<file path="src/rtl/kbd_pkg.sv">
// Shared types and helpers for the key matrix scanner.
//   kbd_state_t : debounce FSM states
//   frame_cls_t : classification of one completed scan frame
//   code_w()    : bit width needed to index n items (minimum 1)
package kbd_pkg;

  typedef enum logic [1:0] {
    IDLE,
    CAND,
    PRESSED,
    REL
  } kbd_state_t;

  typedef enum logic [1:0] {
    NONE,
    SINGLE,
    MULTI
  } frame_cls_t;

  function automatic int unsigned code_w(input int unsigned n_items);
    return (n_items > 1) ? $clog2(n_items) : 1;
  endfunction

endpackage

</file>
<file path="src/rtl/kbd_col_scan.sv">
// Column driver, row synchronizer and per-frame key accumulator.
// Ports:
//   clk, RST        : clock, synchronous active-high reset
//   i_row_n         : raw active-low row lines (asynchronous)
//   o_col_n         : column drive, one bit low
//   o_frame_done    : one-cycle pulse after the last column of a frame is sampled
//   o_frame_cls     : NONE / SINGLE / MULTI for the completed frame
//   o_frame_code    : code of the first key found in the completed frame
module kbd_col_scan
  import kbd_pkg::*;
#(
  parameter int unsigned COLS     = 4,
  parameter int unsigned ROWS     = 4,
  parameter int unsigned SCAN_DIV = 50000
) (
  input  logic                            clk,
  input  logic                            RST,
  input  logic [ROWS-1:0]                 i_row_n,
  output logic [COLS-1:0]                 o_col_n,
  output logic                            o_frame_done,
  output frame_cls_t                      o_frame_cls,
  output logic [code_w(ROWS*COLS)-1:0]    o_frame_code
);

  localparam int unsigned SLOT_W = code_w(SCAN_DIV);
  localparam int unsigned COL_W  = code_w(COLS);
  localparam int unsigned ROW_W  = code_w(ROWS);
  localparam int unsigned CODE_W = code_w(ROWS * COLS);

  logic [SLOT_W-1:0] r_slot;
  logic [COL_W-1:0]  r_col;
  logic [COLS-1:0]   r_col_n;
  logic [ROWS-1:0]   r_sync1;
  logic [ROWS-1:0]   r_sync2;
  logic [1:0]        r_acc_cnt;
  logic [CODE_W-1:0] r_acc_code;
  logic              r_frame_done;
  frame_cls_t        r_frame_cls;
  logic [CODE_W-1:0] r_frame_code;

  logic              w_slot_end;
  logic              w_col_last;
  logic [COL_W-1:0]  w_col_next;
  logic [1:0]        w_col_hits;
  logic [ROW_W-1:0]  w_col_row;
  logic [CODE_W-1:0] w_col_code;
  logic [2:0]        w_sum;
  logic [1:0]        w_acc_cnt;
  logic [CODE_W-1:0] w_acc_code;

  // Count keys down in the sampled column (saturating at 2) and find the lowest row.
  always_comb begin
    w_slot_end = (r_slot == SLOT_W'(SCAN_DIV - 1));
    w_col_last = (r_col == COL_W'(COLS - 1));
    w_col_next = w_col_last ? '0 : r_col + COL_W'(1);
    w_col_hits = 2'd0;
    w_col_row  = '0;
    for (int r = ROWS - 1; r >= 0; r--) begin
      if (!r_sync2[r]) w_col_row = ROW_W'(r);
    end
    for (int r = 0; r < ROWS; r++) begin
      if (!r_sync2[r] && (w_col_hits != 2'd2)) w_col_hits = w_col_hits + 2'd1;
    end
    w_col_code = CODE_W'(w_col_row) * CODE_W'(COLS) + CODE_W'(r_col);
    w_sum      = {1'b0, r_acc_cnt} + {1'b0, w_col_hits};
    w_acc_cnt  = (w_sum >= 3'd2) ? 2'd2 : w_sum[1:0];
    // Scan order is column-major, so the first hit of the frame wins.
    w_acc_code = (r_acc_cnt == 2'd0) ? w_col_code : r_acc_code;
  end

  // Slot counter, column advance, synchronizer and frame accumulator.
  always_ff @(posedge clk) begin
    if (RST) begin
      r_slot       <= '0;
      r_col        <= '0;
      r_col_n      <= ~(COLS'(1));
      r_sync1      <= '1;
      r_sync2      <= '1;
      r_acc_cnt    <= 2'd0;
      r_acc_code   <= '0;
      r_frame_done <= 1'b0;
      r_frame_cls  <= NONE;
      r_frame_code <= '0;
    end else begin
      r_sync1      <= i_row_n;
      r_sync2      <= r_sync1;
      r_frame_done <= 1'b0;
      if (w_slot_end) begin
        r_slot  <= '0;
        r_col   <= w_col_next;
        r_col_n <= ~(COLS'(1) << w_col_next);
        if (w_col_last) begin
          r_frame_done <= 1'b1;
          r_frame_cls  <= (w_acc_cnt == 2'd0) ? NONE :
                          (w_acc_cnt == 2'd1) ? SINGLE : MULTI;
          r_frame_code <= w_acc_code;
          r_acc_cnt    <= 2'd0;
          r_acc_code   <= '0;
        end else begin
          r_acc_cnt  <= w_acc_cnt;
          r_acc_code <= w_acc_code;
        end
      end else begin
        r_slot <= r_slot + SLOT_W'(1);
      end
    end
  end

  assign o_col_n      = r_col_n;
  assign o_frame_done = r_frame_done;
  assign o_frame_cls  = r_frame_cls;
  assign o_frame_code = r_frame_code;

endmodule

</file>
<file path="src/rtl/kbd_matrix_scan.sv">
// Key matrix scanner top: frame-level debounce FSM and key event outputs.
// Ports:
//   clk, RST     : clock, synchronous active-high reset
//   i_row_n      : raw active-low row lines
//   o_col_n      : column drive, exactly one bit low
//   o_key_code   : last accepted key index (row*COLS + col)
//   o_key_valid  : one-cycle pulse on an accepted press
//   o_key_held   : high from accepted press to accepted release
//   o_key_multi  : last completed frame saw more than one key down
module kbd_matrix_scan
  import kbd_pkg::*;
#(
  parameter int unsigned COLS       = 4,
  parameter int unsigned ROWS       = 4,
  parameter int unsigned SCAN_DIV   = 50000,
  parameter int unsigned DEB_FRAMES = 4
) (
  input  logic                          clk,
  input  logic                          RST,
  input  logic [ROWS-1:0]               i_row_n,
  output logic [COLS-1:0]               o_col_n,
  output logic [code_w(ROWS*COLS)-1:0]  o_key_code,
  output logic                          o_key_valid,
  output logic                          o_key_held,
  output logic                          o_key_multi
);

  localparam int unsigned CODE_W = code_w(ROWS * COLS);
  localparam int unsigned CNT_W  = code_w(DEB_FRAMES + 1);

  logic              w_frame_done;
  frame_cls_t        w_frame_cls;
  logic [CODE_W-1:0] w_frame_code;

  kbd_state_t        r_state;
  logic [CNT_W-1:0]  r_cnt;
  logic [CNT_W-1:0]  r_rcnt;
  logic [CODE_W-1:0] r_cand;
  logic [CODE_W-1:0] r_key_code;
  logic              r_key_valid;
  logic              r_key_held;
  logic              r_key_multi;

  kbd_col_scan #(
    .COLS     (COLS),
    .ROWS     (ROWS),
    .SCAN_DIV (SCAN_DIV)
  ) u_col_scan (
    .clk          (clk),
    .RST          (RST),
    .i_row_n      (i_row_n),
    .o_col_n      (o_col_n),
    .o_frame_done (w_frame_done),
    .o_frame_cls  (w_frame_cls),
    .o_frame_code (w_frame_code)
  );

  // Debounce FSM; advances only on frame_done so counts are in whole frames.
  always_ff @(posedge clk) begin
    if (RST) begin
      r_state     <= IDLE;
      r_cnt       <= '0;
      r_rcnt      <= '0;
      r_cand      <= '0;
      r_key_code  <= '0;
      r_key_valid <= 1'b0;
      r_key_held  <= 1'b0;
      r_key_multi <= 1'b0;
    end else begin
      r_key_valid <= 1'b0;
      if (w_frame_done) begin
        r_key_multi <= (w_frame_cls == MULTI);
        case (r_state)
          IDLE: begin
            if (w_frame_cls == SINGLE) begin
              r_cand <= w_frame_code;
              r_cnt  <= CNT_W'(1);
              if (DEB_FRAMES == 1) begin
                r_state     <= PRESSED;
                r_key_code  <= w_frame_code;
                r_key_valid <= 1'b1;
                r_key_held  <= 1'b1;
              end else begin
                r_state <= CAND;
              end
            end
          end
          CAND: begin
            if (w_frame_cls == SINGLE) begin
              if (w_frame_code == r_cand) begin
                if (r_cnt + CNT_W'(1) == CNT_W'(DEB_FRAMES)) begin
                  r_state     <= PRESSED;
                  r_key_code  <= r_cand;
                  r_key_valid <= 1'b1;
                  r_key_held  <= 1'b1;
                end else begin
                  r_cnt <= r_cnt + CNT_W'(1);
                end
              end else begin
                r_cand <= w_frame_code;
                r_cnt  <= CNT_W'(1);
              end
            end else begin
              r_state <= IDLE;
              r_cnt   <= '0;
            end
          end
          PRESSED: begin
            if (w_frame_cls == NONE) begin
              if (DEB_FRAMES == 1) begin
                r_state    <= IDLE;
                r_key_held <= 1'b0;
              end else begin
                r_state <= REL;
                r_rcnt  <= CNT_W'(1);
              end
            end
          end
          REL: begin
            if (w_frame_cls == NONE) begin
              if (r_rcnt + CNT_W'(1) == CNT_W'(DEB_FRAMES)) begin
                r_state    <= IDLE;
                r_rcnt     <= '0;
                r_key_held <= 1'b0;
              end else begin
                r_rcnt <= r_rcnt + CNT_W'(1);
              end
            end else begin
              r_state <= PRESSED;
              r_rcnt  <= '0;
            end
          end
          default: r_state <= IDLE;
        endcase
      end
    end
  end

  assign o_key_code  = r_key_code;
  assign o_key_valid = r_key_valid;
  assign o_key_held  = r_key_held;
  assign o_key_multi = r_key_multi;

endmodule

</file>
<file path="config.mk">
export PLATFORM = ihp-sg13g2
export DESIGN_NAME = kbd_matrix_scan
export DESIGN_NICKNAME = d
export VERILOG_FILES = /design/src/rtl/kbd_pkg.sv /design/src/rtl/kbd_col_scan.sv /design/src/rtl/kbd_matrix_scan.sv
export SDC_FILE = /design/constraint.sdc
export NUM_CORES = 1
export LEC_CHECK = 0
export BUFFER_PORTS_ARGS = -buffer_cell sg13g2_buf_2
export CAP_MARGIN = 0
export CORE_ASPECT_RATIO = 0.9
export CORE_MARGIN = 25
export CORE_UTILIZATION = 60
export CTS_CLUSTER_SIZE = 6
export DETAILED_ROUTE_END_ITERATION = 16
export PLACE_DENSITY = 0.85
export SLEW_MARGIN = 5
export SYNTH_ARGS = -nofsm -noshare
export SYNTH_HDL_FRONTEND = slang
export SYNTH_SLANG_ARGS = --single-unit
</file>
<file path="constraint.sdc">
create_clock -name clk -period 2.7 [get_ports clk]
set_clock_uncertainty 0.1 [all_clocks]
set_input_delay 0.81 -clock clk [delete_from_list [all_inputs] [get_ports clk]]
set_output_delay 0.81 -clock clk [all_outputs]
set_load 0.02 [all_outputs]
</file>
# --- Word level (Yosys, flattened, before mapping) ---
# Cells that the tools add are included.
word_totals:
  register_bits: 62
  elab_cells: 128
op_classes:
  addsub: 9
  magnitude_cmp: 1
  eq_ne: 26
  shifts: 1
  muxes: 44
  n_bitwise: 6
  n_reduce_logical: 23
op_table:
  columns: ["operator", "n"]
  rows:
  - ["$mux W2", 19]
  - ["$mux W3", 7]
  - ["$mux W4", 5]
  - ["$ne A2 B2 Y1 const B", 10]
  - ["$add A16 B1 Y16 const B", 1]
  - ["$eq A16 B16 Y1 const B", 1]
  - ["$pmux W3 S2", 2]
  - ["$reduce_and A5 Y1", 2]
  - ["$ne A3 B3 Y1 const B", 3]
  - ["$eq A2 B2 Y1 const B", 4]
  - ["$logic_not A2 Y1", 4]
  - ["$mux W1", 8]
  - ["$pmux W2 S4", 1]
  - ["$pmux W4 S2", 1]
  - ["$reduce_and A7 Y1", 1]
  - ["$add A2 B1 Y2 const B", 3]
  - ["$add A3 B1 Y3 const B", 2]
  - ["$eq A2 B1 Y1 const B", 3]
  - ["$eq A3 B3 Y1 const B", 2]
  - ["$reduce_and A6 Y1", 1]
  - ["$reduce_bool A2 Y1", 3]
  - ["$not A1 Y1", 5]
  - ["$reduce_or A5 Y1", 1]
  - ["$add A4 B2 Y4", 1]
  - ["15 further kinds", 20]

# --- Logic depth before layout (Yosys ltp) ---
# Gate-level depths: netlist (run 1).
logic_depth:
  word_depth: 16
  ltp_mapped: 7
  ltp_nobuf: 5

# --- Modules after synthesis ---
# Synthesis (run 1) repeated with hierarchy kept, for this count alone.
hier_totals:
  cells_unflattened: 335
  hier_area_um2: 5762.5
modules_own_cells:
  columns: ["module", "instances", "cells_per_inst", "area_per_inst_um2", "seq_area_each_um2"]
  rows:
  - ["kbd_col_scan", 1, 213, 3824.8, 2106.5]
  - ["kbd_matrix_scan", 1, 122, 1937.7, 930.8]

# --- Worst setup path after synthesis (run 1) ---
# No wires, ideal clock.
synth_timing:
  path_type: "input port to flip-flop"
  startpoint: "input port RST"
  endpoint: "register u_col_scan.r_slot[13]"
  setup_time_ns: 0.122
  t_arrival_ns: 1.292
  t_required_ns: 2.478
  slack_ns: 1.186
  path_stages: 5
  cell_sequence: "buf_1 inv_1 nand2_1 buf_2 nor2_1"
synth_between:
  elab_chain_len: 1
synth_lines:
  columns: ["item", "line_no", "rtl"]
  rows:
  - ["from (decl)", "kbd_matrix_scan.sv:19", "input logic RST,"]
  - ["$reduce_or A2 Y1 (no source line)", null, null]
  - ["to (signal assigned)", "kbd_col_scan.sv:104", "r_slot <= r_slot + SLOT_W'(1);"]
  - ["to (decl)", "kbd_col_scan.sv:30", "logic [SLOT_W-1:0] r_slot;"]
# Every way passes these cells.
# A chain may end at the register's enable or synchronous reset.

# --- Worst setup path in the final report (run 1) ---
layout_timing:
  startpoint: "register u_col_scan.r_frame_cls[1], in the netlist u_col_scan.o_frame_cls[1]"
  endpoint: "register r_key_code[3], in the netlist o_key_code[3]"
layout_between:
  elab_chain_len: 2
layout_lines:
  columns: ["item", "line_no", "rtl"]
  rows:
  - ["from (decl)", "kbd_col_scan.sv:38", "frame_cls_t r_frame_cls;"]
  - ["from (signal assigned)", "kbd_col_scan.sv:94", "r_frame_cls <= (w_acc_cnt == 2'd0) ? NONE :"]
  - ["$eq A2 B1 Y1", "kbd_matrix_scan.sv:89", "if (w_frame_cls == SINGLE) begin"]
  - ["$reduce_and A5 Y1 (no source line)", null, null]
  - ["to (signal assigned)", "kbd_matrix_scan.sv:80", "r_key_code <= w_frame_code;"]
  - ["to (signal assigned)", "kbd_matrix_scan.sv:93", "r_key_code <= r_cand;"]
  - ["to (decl)", "kbd_matrix_scan.sv:39", "logic [CODE_W-1:0] r_key_code;"]
# Every way passes these cells.

==> impl_metrics.ini, run 1 <==
[timing]
slew_headroom_pct = 82.1
unrepaired_setup_endpoints_after_global_routing = false
worst_slew_pin_slew_ns = 0.449
report.final.setup_viol = 0
layout_worst_path_cycle_share_pct = 59.0
maxSlewViolCount = 0
report.final.hold_viol_count = 0
fin_worst_hold_slack_ns = 0.176
max_clock_freq_mhz = 627
final_period_minus_worst_setup_slack_ns = 1.59
fanout_violations = 1
finalSetupTns_ns = 0

[cells_and_area]
antennaDiodeCount = 0
layout_common_cells = dfrbpq_1, tiehi, nor2_1, nand2_1, a21oi_1
post_layout_nonfiller_instances = 421
flow.area_growth_from_synthesis_pct = 17.3
finalNetCount = 427
post-route-cell-area_um2 = 6480
final_layout_size_suffix_gt1_share_pct = 8.31

[synth]
synth.yosys.seq_area_share_pct = 55.0
synthesis_stage_register_bit_count = 62
syn_avg_cell_area_um2 = 17.0
synth.top_cells.by_area = dfrbpq_1, a21oi_1, nor2_1
post-synth-top-area-cell = dfrbpq_1
yosysTopAreaCellShare_pct = 55.0
synthesis.area_um2 = 5520
post_synth_num_cell_types = 29
postSynthCellCount = 325
yosysWarnings = 1

[floorplan]
placementRows = 23
dieWidth_um = 151
area_of_the_die_um2 = 21300
placeableCoreArea_um2 = 8720
pin_count = 17
nWellTaps = 0
chipHeight_um = 141
floorplan.initialDensity_pct = 63.3

[global_routing]
global_route_overflow = 0
grt.total_usage_pct = 5.86
grt_pass1_vias = 2368
antenna_found_initial = 0
grt_pass1_wl_mm = 14.1
grt_max_degree = 17

[setup_path]
worstSetupStartpointType = flop
worst_setup_path_category = reg2reg
path_max_fanout = 8
worstPathCellList = nand2b_1 -> nor2_1 -> nand4_1 -> mux2_1 -> and2_1
timing.critical_path.slowest_stage_cell = nand4_1
critical_path.max_stage_delay_ns = 0.44
critPathRequiredTime_ns = 2.81
arrival_ns = 1.71
end_kind = flop

[drt]
route.metal3.wl_mm = 3.46
drt_pre_antenna_iters = 4
metal2Wirelength_mm = 4.41
post_drt_via_cell_ratio = 5.69
vias = 2397
detail_route.drc_violations = 0
initialDrtViolationCount = 249
wire_per_inst_um = 19.4
wirelength_mm = 8.16
metal4WireLength_um = 286
drtAntennaViolNets = 0

[cts]
post-cts-setup-buffers = 0
cts.root.buffer_cell = buf_4
ctsLongestPathBuffers = 2
ctsHtreeMaxLevel = 4
cts_made_buffers = 17
cts_resized = 0
num_clock_sinks = 62
clkTransAtPathRegs_ns = 0.03
cts_tree = built
insertion_delay_ns = 0.33
cts.hold.buffers_added = 0

[placed_design]
dp_hpwl_mm = 6.09
postPlaceCellArea_um2 = 6080
dp.cells = 402
gp_routability_congestion = 0.469
numPortBuffers = 16

[status]
status = finished with violations
failing_checks = max-fanout violations

[power]
ir_worst_vdd_v = 0.00443
post_layout_power_w = 0.00197
cellPowerDensity_nw_per_um2 = 304
power_leakage_nw = 174

[run]
drv.max_cap_violation_count = 0

[hold_path]
hp-class = reg2reg
==> power by group <==
group          internal (W)  switching [W]  total (W)
registers           0.00123     0.00000573    0.00124
clock network      0.000447       0.000246   0.000693
logic             0.0000112      0.0000255  0.0000367
total               0.00169       0.000277    0.00197
==> synthesized netlist by cell type <==
| cell | count |
|---|---|
| and2_1 | 10 |
| nand2b_1 | 11 |
| nor3_1 | 16 |
| or2_1 | 11 |
| buf_1 | 8 |
| nor2_1 | 35 |
| nand3b_1 | 3 |
| nand4_1 | 14 |
| nand2_1 | 32 |
| mux2_1 | 5 |
| a21oi_1 | 29 |
| a22oi_1 | 1 |
| tiehi | 1 |
| a221oi_1 | 2 |
| o21ai_1 | 16 |
| buf_2 | 5 |
| buf_8 | 1 |
| nand3_1 | 13 |
| dfrbpq_1 | 62 |
| a21o_1 | 1 |
| nor4_1 | 4 |
| xor2_1 | 12 |
| inv_1 | 12 |
| buf_4 | 1 |
| and4_1 | 2 |
| xnor2_1 | 9 |
| and3_1 | 2 |
| nor4_2 | 2 |
| nor2b_1 | 5 |
==> routing by layer <==
| metal | vias to the layer above | part of all wire (%) | global-route usage, % |
|---|---|---|---|
| Metal5 | - | 0 | 0 |
| Metal4 | 0 | 3.5 | 0.0860 |
| Metal3 | 68 | 42 | 8.66 |
| Metal2 | 1045 | 54 | 15.4 |
| Metal1 | 1284 | - | - |
==> flip-flops by register name, summed over array words and instances, names as in the netlist, 4 cells and up <==
name,cells
u_col_scan.r_sync1,4
u_col_scan.r_sync2,4
u_col_scan.r_slot,16
u_col_scan.r_acc_code,4
u_col_scan.o_col_n,4
o_key_code,4
r_cand,4
u_col_scan.o_frame_code,4
==> path summary, 6_finish.rpt <==
path                                   from       endpoint  slack, ns  depth (start not counted)
hold / removal                    r_rcnt[2]      r_rcnt[2]       0.18                          2
setup / recovery  u_col_scan.o_frame_cls[1]  o_key_code[3]       1.11                          5
hold reg to reg                   r_rcnt[2]      r_rcnt[2]       0.18                          2
setup reg to reg  u_col_scan.o_frame_cls[1]  o_key_code[3]       1.11                          5
==> through the flow <==
stage / utilization, % / setup WS (ns)
5_1_grt: 74.3 / 0.992
3_3_place_gp: 69.7 / 0.888
6_report: 74.3 / 1.11
3_5_place_dp: 69.7 / 0.846
4_1_cts: 74.3 / 1.11
2_1_floorplan: - / 1.19
==> cell type report <==
class / instances / area (um^2)
clock buffer: 17 / 392
clock inverter: 2 / 10.9
fill: 383 / 2240
inverter: 12 / 65.3
multi-input combinational: 235 / 2270
sequential: 62 / 3040
tie: 62 / 450
timing repair buffer: 31 / 254
==> logic make-up after synthesis <==
| family | count (synthesis) | share of synthesized area (%) |
|---|---|---|
| AOI/OAI and AO/OA | 49 | 8.34 |
| xor gates and xnor gates | 21 | 5.52 |
| buffers and inverters | 27 | 3.74 |
| DFF | 62 | 55.0 |
| muxes | 5 | 1.64 |
| other | 1 | 0.131 |
| and+or+nand+nor | 160 | 25.6 |
==> worst max-delay path, delay by kind of cell, from the launching register on <==
kind	cells	cell delay [ns]
flops	1	0.24
mux	1	0.23
simple gates	4	0.91
Power figures use the tool's default switching activity.
==> run 2: changes to the inputs <==
--- a/config.mk
+++ b/config.mk
@@ -5,14 +5,15 @@
 export SDC_FILE = /design/constraint.sdc
 export NUM_CORES = 1
 export LEC_CHECK = 0
+export ABC_AREA = 1
 export BUFFER_PORTS_ARGS = -buffer_cell sg13g2_buf_2
 export CAP_MARGIN = 0
 export CORE_ASPECT_RATIO = 0.9
 export CORE_MARGIN = 25
-export CORE_UTILIZATION = 60
+export CORE_UTILIZATION = 53
 export CTS_CLUSTER_SIZE = 6
 export DETAILED_ROUTE_END_ITERATION = 16
-export PLACE_DENSITY = 0.85
+export PLACE_DENSITY = 0.8
 export SLEW_MARGIN = 5
 export SYNTH_ARGS = -nofsm -noshare
 export SYNTH_HDL_FRONTEND = slang
==> constraint.sdc (replaced) <==
create_clock -name clk -period 1.41 [get_ports clk]
set_clock_uncertainty 0.1 [all_clocks]
set_input_delay 0.423 -clock clk [delete_from_list [all_inputs] [get_ports clk]]
set_output_delay 0.423 -clock clk [all_outputs]
set_load 0.02 [all_outputs]
==> impl_metrics.ini, run 2 <==
[status]
status = finished with violations
failing_checks = max-fanout violations, negative setup slack

[cts]
cts.root.buffer_cell = buf_4
cts_tree = built
ctsLongestPathBuffers = 2
cts_made_buffers = 17
ctsHtreeMaxLevel = 4
cts.hold.buffers_added = 0
insertion_delay_ns = 0.33
clkTransAtPathRegs_ns = 0.03
num_clock_sinks = 62

[cells_and_area]
post_layout_nonfiller_instances = 437
finalNetCount = 443
largest_register_ffs = 16
top_register = u_col_scan.r_slot
post-route-cell-area_um2 = 6380
antennaDiodeCount = 0
flow.area_growth_from_synthesis_pct = 23.6
layout_commonest_cell = tiehi
layout_common_cells = tiehi, dfrbpq_1, inv_1, nor2_1, o21ai_1
final_layout_size_suffix_gt1_share_pct = 14.0

[global_routing]
global_route_overflow = 0
grt_pass1_wl_mm = 12.5
grt.total_usage_pct = 5.01
grt_max_degree = 17
grt_pass1_vias = 2315
antenna_found_initial = 0

[timing]
unrepaired_setup_endpoints_after_global_routing = true
max_clock_freq_mhz = 697
fanout_violations = 1
report.final.hold_viol_count = 0
fin_worst_hold_slack_ns = 0.150
slew_headroom_pct = 89.9
layout_worst_path_cycle_share_pct = 102
final.setup.worst_slack_ns = -0.0249
worst_slew_pin_slew_ns = 0.253
final_period_minus_worst_setup_slack_ns = 1.43
maxSlewViolCount = 0
finalSetupTns_ns = -0.0249
report.final.setup_viol = 1

[floorplan]
nWellTaps = 0
placementRows = 24
placeableCoreArea_um2 = 9360
pin_count = 17
chipHeight_um = 144
floorplan.initialDensity_pct = 55.1
area_of_the_die_um2 = 22100
dieWidth_um = 154

[drt]
initialDrtViolationCount = 129
drt_pre_antenna_iters = 4
detail_route.drc_violations = 0
wire_per_inst_um = 17.4
post_drt_via_cell_ratio = 5.09
vias = 2226
wirelength_mm = 7.60
drtAntennaViolNets = 0

[power]
internal_power_w = 0.00325
pwr-share-comb_pct = 2.2
ir_worst_vdd_v = 0.00881
switching_share_pct = 13.9
sequentialPowerShare_pct = 62.8
clockPowerShare_pct = 35.0
netSwitchingPower_w = 0.000525
power_leakage_nw = 220
cellPowerDensity_nw_per_um2 = 592

[setup_path]
timing.critical_path.slowest_stage_cell = dfrbpq_2
critPathRequiredTime_ns = 1.52
arrival_ns = 1.54
end_kind = flop
path_max_fanout = 4
cpLargestDelayFamily = simple AND/OR/NAND/NOR gates
worstSetupStartpointType = flop
critical_path.max_stage_delay_ns = 0.22
crit_buf_inv = 2
worst_setup_path_category = reg2reg
critical_path.most_common_cell = nor3_2
worstPathCellList = inv_8 -> nor3_2 -> nand4_1 -> nor3_2 -> nand4_1 -> nor3_2 -> buf_1 -> o21ai_1 -> nor2b_1

[synth]
syn_avg_cell_area_um2 = 16.1
post_synth_num_cell_types = 26
synthesis.area_um2 = 5160
synth.cells.most_frequent = dfrbpq_1, inv_1, nor2_1
post-synth-top-area-cell = dfrbpq_1
synth_flop_cell = dfrbpq_1
post-synth-top-count-cell = dfrbpq_1
synth.yosys.seq_area_share_pct = 58.9
yosysWarnings = 1
synthesis_stage_register_bit_count = 62
yosysTopAreaCellShare_pct = 58.9
postSynthCellCount = 320
synth.top_cells.by_area = dfrbpq_1, o21ai_1, nor2_1

[placed_design]
numPortBuffers = 16
placement.setup.worst_slack_ns = -0.000553
dp_hpwl_mm = 5.68
gp_routability_congestion = 0.479
postPlaceCellArea_um2 = 5840
dp.cells = 410

[hold_path]
hp-class = in2reg

[run]
drv.max_cap_violation_count = 0
[run 2: cell types whose count changed after synthesis, sizes merged, moves of 3 or more]
cell | before | now
nor2 | 35 | 41
or2 | 11 | 1
nor3 | 16 | 19
o21ai | 16 | 34
nor4 | 6 | 3
mux2 | 5 | 0
nand2 | 32 | 35
inv | 12 | 49
xor2 | 12 | 4
xnor2 | 9 | 0
nand4 | 14 | 3
and2 | 10 | 3
buf | 15 | 6
nand3 | 13 | 4
[run 2: kinds of logic after synthesis]
logic type	Yosys count	synth area share (%)
AOI/OAI and AO/OA	68	12.3
and+or+nand+nor	130	21.3
DFF	62	58.9
buffers and inverters	55	6.26
xor gates and xnor gates	4	1.13
other	1	0.141
[run 2: timing repair]
| item | in CTS | in global routing |
|---|---|---|
| pin swaps | 1 | 5 |
| cloned | 0 | 0 |
| endpoints found under the hold margin | 0 | 0 |
| gates resized for setup | 1 | 20 |
| setup endpoints to repair | 1 | 38 |
| setup buffers | 2 | 7 |
[run 2: layout make-up]
type                    instances  area, um^2
inverters                      49         279
fillers                       452        2980
clock buffers                  17         392
flip-flops and latches         62        3040
tie cells                      62         450
repair buffers                 43         368
multi-input cells             202        1840
clock inverters                 2        10.9
[run 2: worst register-to-register path, delay by kind of cell, from the launching register on]
kind	cells	stage delay (ns)
and+or+nand+nor	6	0.78
DFF	1	0.22
buffers and inverters	2	0.15
AOI/OAI and AO/OA	1	0.07
[run 2: worst paths after layout]
path	slack, ns	start	end	depth (start not counted)
min	0.15	i_row_n[1]	u_col_scan.r_sync1[1]	2
max reg2reg	-0.02	u_col_scan.r_slot[2]	u_col_scan.r_slot[14]	9
min reg2reg	0.17	u_col_scan.r_sync1[0]	u_col_scan.r_sync2[0]	1
max	-0.02	u_col_scan.r_slot[2]	u_col_scan.r_slot[14]	9
[run 2: layer usage]
| layer | part of all wire, % | wire, um | track usage [%] |
|---|---|---|---|
| Metal5 | 0 | 0 | 0 |
| Metal2 | 55 | 4200 | 12.6 |
| Metal4 | 1.4 | 108 | 0 |
| Metal3 | 43 | 3290 | 8.04 |
[run 2: stage by stage]
stage	total power (W)	util [%]
5_1_grt	0.00391	68.1
2_1_floorplan	0.00245	-
6_report	0.00377	68.1
3_5_place_dp	0.00247	62.4
4_1_cts	0.00379	66.9
3_3_place_gp	0.00246	62.4
[run 2: power groups by stage]
| stage | Combinational, W | Clock, W | Sequential (W) |
|---|---|---|---|
| finish | 0.0000817 | 0.00132 | 0.00237 |
| global route | 0.0000942 | 0.00144 | 0.00237 |
| detailed placement | 0.0000743 | 0 | 0.00239 |
| global placement | 0.0000722 | 0 | 0.00239 |
| floorplan | 0.0000561 | 0 | 0.00239 |
| CTS | 0.0000742 | 0.00135 | 0.00237 |
==> run 3: changes to the inputs <==
--- a/config.mk
+++ b/config.mk
@@ -6,13 +6,13 @@
 export NUM_CORES = 1
 export LEC_CHECK = 0
 export ABC_AREA = 1
-export BUFFER_PORTS_ARGS = -buffer_cell sg13g2_buf_2
 export CAP_MARGIN = 0
 export CORE_ASPECT_RATIO = 0.9
 export CORE_MARGIN = 25
-export CORE_UTILIZATION = 53
+export CORE_UTILIZATION = 55
 export CTS_CLUSTER_SIZE = 6
 export DETAILED_ROUTE_END_ITERATION = 16
+export DONT_BUFFER_PORTS = 1
 export PLACE_DENSITY = 0.8
 export SLEW_MARGIN = 5
 export SYNTH_ARGS = -nofsm -noshare
==> impl_metrics.ini, run 3 (same netlist as run 2, synthesis figures left out) <==
[drt]
post_drt_via_cell_ratio = 5.10
detail_route.drc_violations = 0
wire_per_inst_um = 17.8
drt_pre_antenna_iters = 4
drtAntennaViolNets = 0
vias = 2148
initialDrtViolationCount = 162
wirelength_mm = 7.49

[timing]
worst_slew_pin_slew_ns = 0.225
maxSlewViolCount = 0
final.setup.worst_slack_ns = -0.0199
fin_worst_hold_slack_ns = 0.0509
report.final.hold_viol_count = 0
final_period_minus_worst_setup_slack_ns = 1.43
layout_worst_path_cycle_share_pct = 101
report.final.setup_viol = 1
max_clock_freq_mhz = 699
slew_headroom_pct = 91.0
fanout_violations = 1
unrepaired_setup_endpoints_after_global_routing = true

[cts]
cts_tree = built
cts_made_buffers = 17
insertion_delay_ns = 0.33
ctsLongestPathBuffers = 2
cts.hold.buffers_added = 0
clkTransAtPathRegs_ns = 0.03
num_clock_sinks = 62
ctsHtreeMaxLevel = 4
cts.root.buffer_cell = buf_4

[cells_and_area]
final_layout_size_suffix_gt1_share_pct = 11.9
largest_register_ffs = 16
layout.filler_cells = 395
antennaDiodeCount = 0
regArea_um2 = 3050
layout_commonest_cell = tiehi
flow.area_growth_from_synthesis_pct = 21.5
top_register = u_col_scan.r_slot
multi_input_area_um2 = 1850
layout_common_cells = tiehi, dfrbpq_1, inv_1, nor2_1, o21ai_1
finalNetCount = 427

[setup_path]
capturing_point_of_the_worst_reg2reg_path = u_col_scan.r_slot[15]
critPathRequiredTime_ns = 1.52
worst_setup_path_category = reg2reg
worstSetupStartpointType = flop
crit_buf_inv = 2
worstRegToRegCells = 10
crit-reg2reg-launch = u_col_scan.r_slot[2]
arrival_ns = 1.54
end_kind = flop
cpLargestDelayFamily = simple AND/OR/NAND/NOR gates
setup.reg_to_reg.worst_slack_ns = -0.02
critical_path.max_stage_delay_ns = 0.21
worstPathCellList = inv_8 -> nor3_2 -> nand4_1 -> nor3_2 -> nand4_1 -> buf_2 -> nor3_2 -> nand2_2 -> nand2b_2 -> nor2b_2
timing.critical_path.slowest_stage_cell = dfrbpq_2
path_max_fanout = 4
critical_path.most_common_cell = nor3_2

[status]
status = finished with violations
failing_checks = max-fanout violations, negative setup slack

[global_routing]
grt_pass1_vias = 2187
antenna_found_initial = 0
grt_pass1_wl_mm = 12.2
grt.total_usage_pct = 4.97
grt_max_degree = 17
global_route_overflow = 0

[power]
ir_worst_vdd_v = 0.00718
power_leakage_nw = 194
cellPowerDensity_nw_per_um2 = 602

[hold_path]
hold_end = r_cnt[1]
min_path_cells = 1
min-delay-start = RST
hp-class = in2reg

[placed_design]
numPortBuffers = 0
placement.setup.worst_slack_ns = -0.0467
gp_routability_congestion = 0.463
dp_hpwl_mm = 5.62

[floorplan]
placementRows = 23
nWellTaps = 0
chipHeight_um = 142
floorplan.initialDensity_pct = 58.6
area_of_the_die_um2 = 21600
pin_count = 17
placeableCoreArea_um2 = 8810
dieWidth_um = 152

[run]
drv.max_cap_violation_count = 0
run 3: changes by cell type in the layout (fill, tap and decap cells not counted), moves of 2 or more:
cell	delta
nand2_2	+2
dfrbpq_1	-3
buf_1	+3
dfrbpq_2	+3
buf_2	-21
nand2_1	-2
run 3: how the worst max path moves through the flow:
stage | from | depth (start not counted) | to
floorplan | u_col_scan.r_slot[2] | 9 | u_col_scan.r_slot[15]
global placement | u_col_scan.r_slot[10] | 8 | u_col_scan.o_frame_cls[0]
detailed placement | u_col_scan.r_slot[2] | 9 | u_col_scan.r_slot[15]
CTS | u_col_scan.r_slot[1] | 9 | u_col_scan.r_slot[15]
global route | u_col_scan.r_slot[2] | 10 | u_col_scan.r_slot[15]
finish | u_col_scan.r_slot[2] | 10 | u_col_scan.r_slot[15]
run 3: layout make-up:
| cell class | count | area share [%] |
|---|---|---|
| Sequential cell | 62 | 48.6 |
| Multi-Input combinational cell | 202 | 29.5 |
| Tie cell | 62 | 7.18 |
| Clock buffer | 17 | 6.25 |
| Inverter | 49 | 4.48 |
| Timing Repair Buffer | 27 | 3.79 |
| Clock inverter | 2 | 0.174 |
run 3: routing by layer:
layer | track usage, % | vias to the layer above | routed length (um)
Metal3 | 7.96 | 32 | 3110
Metal1 | - | 1229 | -
Metal4 | 0 | 2 | 171
Metal5 | 0 | - | 2
Metal2 | 12.5 | 885 | 4210
run 3: repair_timing:
action / in CTS / in global routing
gates resized for setup: 3 / 20
pin swaps: 1 / 7
endpoints found under the setup margin: 3 / 35
setup buffers: 2 / 12
gates cloned: 0 / 0
run 3: through the flow:
stage / std cells / cell area (um^2) / util, % / total power, W / TNS [ns]
after floorplan: 381 / 5600 / - / 0.00245 / -0.0332
after global placement: 391 / 5690 / 64.6 / 0.00246 / 0
after detailed placement: 391 / 5690 / 64.6 / 0.00246 / -0.0718
after CTS: 412 / 6110 / 69.4 / 0.00379 / -0.0241
after global routing: 421 / 6270 / 71.2 / 0.00391 / -0.956
final: 421 / 6270 / 71.2 / 0.00378 / -0.0199
run 3: power breakdown:
| group | total (W) | internal, W | switching, W |
|---|---|---|---|
| clock network | 0.00133 | 0.000857 | 0.000469 |
| registers | 0.00237 | 0.00237 | 0.00000563 |
| logic | 0.0000794 | 0.0000264 | 0.0000530 |
